File: src/rtl/pwm_pkg.sv
// pwm_pkg: shared mode/direction types and counter limit helper for the PWM engine
package pwm_pkg;
  typedef enum logic {PWM_EDGE = 1'b0, PWM_CENTER = 1'b1} pwm_mode_e;
  typedef enum logic {UP = 1'b0, DOWN = 1'b1} dir_e;
  function automatic int CNT_MAX(input int w);
    return (1 << w) - 1;
  endfunction
endpackage

File: src/rtl/pwm_multichannel_if.sv
// pwm_multichannel_if: duty write strobe bus from the register file to the PWM engine
interface pwm_multichannel_if #(
  parameter int NUM_CH = 16,
  parameter int CNT_W  = 8
);
  logic                      duty_wr_en;
  logic [$clog2(NUM_CH)-1:0] duty_wr_ch;
  logic [CNT_W-1:0]          duty_wr_data;
  modport master (output duty_wr_en, duty_wr_ch, duty_wr_data);
  modport slave  (input  duty_wr_en, duty_wr_ch, duty_wr_data);
endinterface

File: src/rtl/pwm_timebase.sv
// pwm_timebase: prescaler, edge/centre counter and period boundary detection
module pwm_timebase
  import pwm_pkg::*;
#(
  parameter int CNT_W      = 8,
  parameter int PRESCALE_W = 8
) (
  input  logic                  clk,
  input  logic                  rst,
  input  logic [PRESCALE_W-1:0] prescale,
  input  logic                  center_mode,
  output logic [CNT_W-1:0]      cnt,
  output logic                  boundary
);
  localparam logic [CNT_W-1:0] TOP = CNT_W'(CNT_MAX(CNT_W) - 1);
  logic [PRESCALE_W-1:0] presc_cnt_q, presc_cnt_d, presc_act_q, presc_act_d;
  logic [CNT_W-1:0]      cnt_q, cnt_d;
  dir_e                  dir_q, dir_d;
  pwm_mode_e             mode_q, mode_d;
  logic                  tick;
  always_ff @(posedge clk) begin
    if (rst) begin
      presc_cnt_q <= '0;
      presc_act_q <= '0;
      cnt_q       <= '0;
      dir_q       <= UP;
      mode_q      <= PWM_EDGE;
    end else begin
      presc_cnt_q <= presc_cnt_d;
      presc_act_q <= presc_act_d;
      cnt_q       <= cnt_d;
      dir_q       <= dir_d;
      mode_q      <= mode_d;
    end
  end
  // centre mode holds cnt for one tick at each turnaround so both ends last two ticks
  always_comb begin
    tick        = presc_cnt_q == presc_act_q;
    presc_cnt_d = tick ? '0 : presc_cnt_q + 1'b1;
    boundary    = tick && (mode_q == PWM_EDGE ? cnt_q == TOP : (dir_q == DOWN && cnt_q == '0));
    cnt_d       = !tick ? cnt_q :
                  mode_q == PWM_EDGE ? (cnt_q == TOP ? '0 : cnt_q + 1'b1) :
                  dir_q == UP ? (cnt_q == TOP ? cnt_q : cnt_q + 1'b1) :
                  (cnt_q == '0 ? cnt_q : cnt_q - 1'b1);
    dir_d       = boundary ? UP :
                  (tick && mode_q == PWM_CENTER && dir_q == UP && cnt_q == TOP) ? DOWN : dir_q;
    mode_d      = boundary ? pwm_mode_e'(center_mode) : mode_q;
    presc_act_d = boundary ? prescale : presc_act_q;
  end
  assign cnt = cnt_q;
endmodule

File: src/rtl/pwm_multichannel.sv
// pwm_multichannel: shadowed per-channel duty registers, compare and registered PWM outputs
module pwm_multichannel
  import pwm_pkg::*;
#(
  parameter int NUM_CH     = 16,
  parameter int CNT_W      = 8,
  parameter int PRESCALE_W = 8
) (
  input  logic                  clk,
  input  logic                  rst,
  input  logic [NUM_CH-1:0]     en_out,
  input  logic [NUM_CH-1:0]     en_pwm,
  pwm_multichannel_if.slave     wr,
  input  logic [PRESCALE_W-1:0] prescale,
  input  logic                  center_mode,
  output logic [NUM_CH-1:0]     out,
  output logic                  period_start
);
  logic [CNT_W-1:0]  shadow_q [NUM_CH];
  logic [CNT_W-1:0]  shadow_d [NUM_CH];
  logic [CNT_W-1:0]  duty_act_q [NUM_CH];
  logic [CNT_W-1:0]  duty_act_d [NUM_CH];
  logic [NUM_CH-1:0] out_q, out_d;
  logic              period_start_q, period_start_d;
  logic [CNT_W-1:0]  cnt;
  logic              boundary, wr_hit;
  pwm_timebase #(.CNT_W(CNT_W), .PRESCALE_W(PRESCALE_W)) u_tb (
    .clk         (clk),
    .rst         (rst),
    .prescale    (prescale),
    .center_mode (center_mode),
    .cnt         (cnt),
    .boundary    (boundary)
  );
  always_ff @(posedge clk) begin
    if (rst) begin
      shadow_q       <= '{default: '0};
      duty_act_q     <= '{default: '0};
      out_q          <= '0;
      period_start_q <= 1'b0;
    end else begin
      shadow_q       <= shadow_d;
      duty_act_q     <= duty_act_d;
      out_q          <= out_d;
      period_start_q <= period_start_d;
    end
  end
  // active duty loads from the post-write shadow so a boundary-cycle write takes effect at once
  always_comb begin
    wr_hit         = wr.duty_wr_en && int'(wr.duty_wr_ch) < NUM_CH;
    period_start_d = boundary;
    for (int i = 0; i < NUM_CH; i++) begin
      shadow_d[i]   = (wr_hit && int'(wr.duty_wr_ch) == i) ? wr.duty_wr_data : shadow_q[i];
      duty_act_d[i] = boundary ? shadow_d[i] : duty_act_q[i];
      out_d[i]      = en_out[i] & (en_pwm[i] ? cnt < duty_act_q[i] : 1'b1);
    end
  end
  assign out          = out_q;
  assign period_start = period_start_q;
endmodule

File: src/flat_wrapper.sv
// flat-port wrapper written by rule: the top's interface ports become plain ports
module pwm_multichannel_flat import pwm_pkg::*;
#(
  parameter int NUM_CH     = 16,
  parameter int CNT_W      = 8,
  parameter int PRESCALE_W = 8
)
  (clk, rst, en_out, en_pwm, prescale, center_mode, out, period_start, wr_duty_wr_en, wr_duty_wr_ch, wr_duty_wr_data);
  pwm_multichannel_if #(.NUM_CH(NUM_CH), .CNT_W(CNT_W)) wr_i ();
  input  logic clk;
  input  logic rst;
  input  logic [NUM_CH-1:0] en_out;
  input  logic [NUM_CH-1:0] en_pwm;
  input  logic [PRESCALE_W-1:0] prescale;
  input  logic center_mode;
  output logic [NUM_CH-1:0] out;
  output logic period_start;
  input wire logic [$bits(wr_i.duty_wr_en)-1:0] wr_duty_wr_en;
  input wire logic [$bits(wr_i.duty_wr_ch)-1:0] wr_duty_wr_ch;
  input wire logic [$bits(wr_i.duty_wr_data)-1:0] wr_duty_wr_data;
  assign wr_i.duty_wr_en = wr_duty_wr_en;
  assign wr_i.duty_wr_ch = wr_duty_wr_ch;
  assign wr_i.duty_wr_data = wr_duty_wr_data;
  pwm_multichannel #(.NUM_CH(NUM_CH), .CNT_W(CNT_W), .PRESCALE_W(PRESCALE_W)) u_core (.clk(clk), .rst(rst), .en_out(en_out), .en_pwm(en_pwm), .wr(wr_i), .prescale(prescale), .center_mode(center_mode), .out(out), .period_start(period_start));
endmodule
File: config.mk
export PLATFORM = asap7
export DESIGN_NAME = pwm_multichannel_flat
export DESIGN_NICKNAME = d
export VERILOG_FILES = /design/src/rtl/pwm_pkg.sv /design/src/rtl/pwm_multichannel_if.sv /design/src/rtl/pwm_timebase.sv /design/src/rtl/pwm_multichannel.sv /design/src/flat_wrapper.sv
export SDC_FILE = /design/constraint.sdc
export NUM_CORES = 1
export LEC_CHECK = 0
export BUFFER_PORTS_ARGS = -buffer_cell BUFx2_ASAP7_75t_R
export CORE_MARGIN = 1.5
export CORE_UTILIZATION = 35
export CORNER = BC
export CTS_CLUSTER_SIZE = 16
export DETAILED_ROUTE_END_ITERATION = 7
export SLEW_MARGIN = 15
export SYNTH_ARGS = -nofsm -noshare
export SYNTH_HDL_FRONTEND = slang
export SYNTH_SLANG_ARGS = --single-unit
File: constraint.sdc
# times in ps, capacitances in fF
create_clock -name clk -period 280 [get_ports clk]
set_input_delay 42 -clock clk [delete_from_list [all_inputs] [get_ports clk]]
set_output_delay 42 -clock clk [all_outputs]
set_load 2 [all_outputs]
==> Word-level counts from Yosys, hierarchy flattened <==
Index checks and enable logic that the tools add are counted.
{ "totals": {"reg_bits": 299, "latchBits": 0, "ram_bits": 0, "romBits": 0, "inputBits": 56, "mem_count": 0} }
{ "classes": {"add_sub_neg": 3, "n_mul": 0, "n_div": 0, "order_cmp": 16, "n_eq_ne": 19, "shifts": 0, "n_mux": 38, "bitwise": 17, "reduce_logical": 26} }
{ "op_table": {"columns": ["op", "count"], "rows": [
  ["$mux W8", 21],
  ["$lt A8 B8 Y1", 16],
  ["$eq A4 B4 Y1 const B", 8],
  ["$logic_and A1 B1 Y1", 21],
  ["$mux W1", 17],
  ["$add A8 B1 Y8 const B", 2],
  ["$and A1 B1 Y1", 16],
  ["$eq A4 B3 Y1 const B", 4],
  ["$eq A4 B2 Y1 const B", 2],
  ["$eq A8 B8 Y1", 1],
  ["$eq A8 B8 Y1 const B", 1],
  ["$logic_not A8 Y1", 1],
  ["$sub A8 B1 Y8 const B", 1],
  ["$ne A3 B3 Y1 const B", 2],
  ["$eq A4 B1 Y1 const B", 1],
  ["$logic_not A4 Y1", 1],
  ["$reduce_or A2 Y1", 2],
  ["$reduce_and A3 Y1", 1],
  ["$not A1 Y1", 1]
]} }

==> Logic depth before layout (Yosys ltp) <==
{ "depth": {"depth_word": 5, "ltp_mapped": 10, "mapped_depth_nobuf": 6} }

==> Cells and area by module <==
Synthesis repeated with hierarchy kept, for this count alone.
{ "hier_totals": {"cells_unflattened": 1541, "hier_area_um2": 220.041} }
{ "modules_own_cells": {"columns": ["mod", "n_inst", "cells_each", "area_per_inst_um2", "seq_area_each_um2"], "rows": [
  ["pwm_multichannel", 1, 1375, 198.244, 79.607],
  ["pwm_timebase", 1, 166, 21.797, 7.582]
]} }

==> Worst setup path after synthesis <==
Ideal clock, no wire load.
{ "synth_timing": {"path_kind": "flip-flop to flip-flop", "startpoint": "register u_core.u_tb.presc_cnt_q[0]", "endpoint": "register u_core.duty_act_q[0] (netlist name)", "arrival_time_ps": 241.9, "t_required_ps": 266.2, "slack_ps": 24.3, "stages_incl_launch_ff": 11, "n_path_buf": 4, "synth_period_minus_slack_ps": 255.7, "path_cell_list": "DFFHQNx1 -> XOR2x2 -> OR4x1 -> OR5x1 -> BUFx3 -> AO21x1 -> OR2x2 -> BUFx4f -> BUFx12f -> BUFx12f -> OAI22x1"} }
{ "synth_via": {"elab_chain_cells": 2} }
{ "synth_rtl": {"columns": ["element", "line", "rtl"], "rows": [
  ["from (decl)", "pwm_timebase.sv:16", "logic [PRESCALE_W-1:0] presc_cnt_q, presc_cnt_d, presc_act_q, presc_act_d;"],
  ["from (signal assigned)", "pwm_timebase.sv:29", "presc_cnt_q <= presc_cnt_d;"],
  ["$eq A8 B8 Y1", "pwm_timebase.sv:38", "tick = presc_cnt_q == presc_act_q;"],
  ["$logic_and A1 B1 Y1", "pwm_timebase.sv:40", "boundary = tick && (mode_q == PWM_EDGE ? cnt_q == TOP : (dir_q == DOWN && cnt_q == '0));"],
  ["to (signal assigned)", "pwm_multichannel.sv:43", "duty_act_q <= duty_act_d;"],
  ["to (decl)", "pwm_multichannel.sv:21", "logic [CNT_W-1:0] duty_act_q [NUM_CH];"]
]} }
Every way passes these cells.
A chain may end at the register's enable or synchronous reset.

==> Worst setup path after layout <==
{ "layout_timing": {"startpoint": "register u_core.u_tb.presc_cnt_q[6]", "endpoint": "register u_core.duty_act_q[40] (netlist name)"} }
The elaborated chain is that of the path after synthesis.

==> parameters.txt <==
Parameter                              Value

Status
  Result of the run ... completed

Setup path
  Startpoint Class ... register
  Worst R2R Path Depth ... 7
  Delay contributed by the slowest stage of the critical path ... 45 ps
  WP data arrival ... 328 ps
  Kind of end point of the critical path ... register
  Total stage count of the critical path ... 7
  Highest fanout seen on the critical path ... 17
  CP cell instances ... XOR2x2 > OR4x1 > OR5x2 > AO21x1 > OR2x6 > BUFx6f > OAI22x1
  Critical path's top delay family ... simple AND/OR/NAND/NOR gates
  Critical setup path kind ... register to register
  Master of the slowest instance on the critical path ... DFFHQNx1
  Data required time of the critical path ... approximately 340 ps
  Bufs and invs on worst path ... 1

Timing
  Crit path time final ... 273 ps
  Unrepaired setup endpoints after global routing ... false
  Relative slew slack ... just under 50%
  Final-report max-slew violation count ... 0
  Final worst setup slack ... approximately 7 ps
  Worst clock skew on the final layout ... 7.92 ps
  Fin crit share ... a little over nine tenths
  Endpoints failing hold ... 0
  Actual slew at the worst max-slew pin ... about 160 ps
  Timing-limited maximum frequency ... between 3000 and 4000 MHz
  TNS Setup ... 0 ps
  Total setup violations reported at the end of the flow ... 0

Clock tree
  Total clock sinks ... between 200 and 300
  Maximum level of the CTS H-tree ... 1
  Postcts setup bufs ... 0
  Largest buffer count on any clock path ... 3
  Skew-Pair Late Insertion Delay ... ~74 ps
  Clk slew on worst S/H paths ... between 10 and 15 ps
  TritonCTS clock tree ... done
  Library cell used as clock root buffer ... BUFx8
  Number of buffers inserted during clock tree synthesis ... 22

Routing
  Iter 0 DRT Violations ... 249
  Via count of the routed design ... 12933
  Drt pass-1 iters ... 4
  Total length of routed M4 wires ... around 330 um
  Uppermost layer routed ... M5
  Post-DR wirelength/cell ... 2.54 um
  Aggregate routed wire length ... ~4.2 mm
  Remaining design rule violation count ... 0
  M3 wirelength from detailed routing ... just under 2 mm
  Vias/cell ... 7.78
  Post-route ant nets ... 0
  Wire length the detailed router placed on M2 ... around 1.9 mm

Floorplan
  Starting density of the core ... a little over a third
  Chip Width ... ~27 um
  Overall die area ... about 720 um^2
  Top-level port count ... 73
  Number of core rows ... 87
  Die height ... roughly 27 um
  Area of the core ... approximately 560 um^2

Logic synthesis
  Yosys synthesis warning count ... 1
  Cell variety after synth ... 35
  Net count after synthesis ... around 1400
  Top flip-flop cell by instance count after synthesis ... DFFHQNx1
  Netlist area before placement ... 199 um^2
  Fraction of registers with async set or reset after synthesis ... 0%
  Cell type with the highest aggregate area in the netlist ... DFFHQNx1
  Sequential share of the synthesized area ... between 40% and 50%
  Area share of the leading cell type in the synthesized netlist ... 43.8%
  Synth top area cells ... DFFHQNx1 (44%), OAI22x1 (11%), NOR2x1 (8.4%), NAND2x1 (4.3%), OA21x2 (4.2%)
  Seq cells post-synth ... 299
  Number of cells produced by synthesis ... 1384
  Synthesized area divided by synthesized cell count ... ~0.14 um^2

Hold path
  Class of the worst hold path ... primary input to register
  Cell depth of the worst min-delay path ... 4

Run
  Max-cap violations ... 0

Cells and area
  Filler cells ... roughly 2600
  Total inserted antenna cells ... 0
  Post-layout net count ... roughly 1500
  Post-synthesis to final-layout area growth ... 8.61%
  Fraction of layout instances using a drive strength above 1 ... 28.2%

Place
  Worst slack after detailed placement ... between 2 and 2.5 ps
  Port Buffer Count ... 72
  Dpl hpwl ... 2.71 mm
  Placer congestion estimate ... 0.536

Global route
  Via count of the first global-routing pass ... roughly 12000
  GRT Overall Usage ... under 10%
  Largest net degree at the start of global routing ... 55
  Global-route congestion overflow total ... 0
  Wire length of the first global-routing pass ... 6.49 mm

Power and ir drop
  Leakage dissipation ... about 130 nW
  Pwr/cell area ... around 15000 nW/um^2
  Maximum vdd ir drop ... around 0.006 V
## worst register-to-register path, stage delays in order (launching register included)
cell and delay (ps):
DFFHQNx1 45, XOR2x2 23, OR4x1 27, OR5x2 44, AO21x1 30, OR2x6 30, BUFx6f 33, OAI22x1 26
## logic make-up after synthesis
logic type / Yosys count / share of synthesized area (%)
AND/OR/NAND/NOR: 389 / 17.4
buffers and inverters: 196 / 7.52
AO/OA/AOI/OAI: 442 / 26.8
flip-flops: 299 / 43.8
XOR/XNOR: 44 / 3.54
adder cells (fa/ha/maj): 14 / 0.922
## routing by layer
layer	GRT usage, %	up-vias
M1	-	5007
M2	17.5	7269
M3	13.4	580
M4	1.61	77
M5	1.02	0
M6	0	0
M7	0	-
## Yosys cell counts (16+ instances only)
master    number
DFFHQNx1     299
NOR2x1       192
OAI22x1      153
NAND2x1       97
AO21x1        95
BUFx2         92
OA21x2        82
INVx1         73
OR3x1         35
OAI21x1       28
XNOR2x2       27
AO22x1        24
AND3x1        21
OA211x2       19
XOR2x2        17
BUFx3         16
## registers in the layout (all words and copies together), names as in the netlist
name	flops
u_core.u_tb.presc_act_q	8
u_core.period_start	1
u_core.u_tb.dir_q	1
u_core.duty_act_q	128
u_core.u_tb.cnt	8
u_core.shadow_q	128
u_core.out	16
u_core.u_tb.mode_q	1
u_core.u_tb.presc_cnt_q	8
## stage by stage
step,power (mW),cell area [um^2],hold slack [ps],utilization (%),cells
after floorplan,1.88,199,33.7,-,1384
after global placement,1.92,203,34.6,36.3,1561
after detailed placement,1.93,203,34.9,36.3,1561
after CTS,3.23,216,0.431,38.7,1663
after global routing,3.29,216,2.39,38.7,1663
final,3.21,216,4.59,38.7,1663
## final timing paths
check / endpoint / slack [ps] / from
worst min register to register: u_core.duty_act_q[78] / 35 / u_core.duty_act_q[78]
worst max register to register: u_core.duty_act_q[40] / 7 / u_core.u_tb.presc_cnt_q[6]
worst max-delay path: u_core.duty_act_q[40] / 7 / u_core.u_tb.presc_cnt_q[6]
worst min-delay path: u_core.out[8] / 5 / en_pwm[8]
## layout by cell type, fill, tap and decap left out, types with 35 or more instances in the layout
cell | Yosys | final
DFFHQNx1 | 299 | 299
NOR2x1 | 192 | 192
OAI22x1 | 153 | 153
BUFx2 | 92 | 149
NAND2x1 | 97 | 96
AO21x1 | 95 | 95
OA21x2 | 82 | 82
INVx1 | 73 | 73
BUFx3 | 16 | 42
OR3x1 | 35 | 35
## layout make-up
cell class	instances	area [um^2]	area share (%)
timing repair buffer	201	16.2	7.48
inverter	73	3.19	1.48
clock buffer	26	6.95	3.21
clock inverter	1	0.554	0.256
tap	174	5.07	2.35
sequential	299	87.2	40.3
multi-input combinational	889	97.2	44.9
## power by group
part           leakage, nW  total [mW]  internal [mW]  switching, mW
clock                 7.21        1.31          0.707          0.603
sequential            49.3        1.64           1.64        0.00562
combinational         77.1       0.253         0.0972          0.156
total                  134        3.21           2.44          0.764
## timing repair
item                       CTS  global route
setup endpoints to repair   12           125
hold endpoints to repair    25             0
hold buffers                75             0
resized for setup            1             2
No activity file was read; power rests on OpenSTA's default activity.
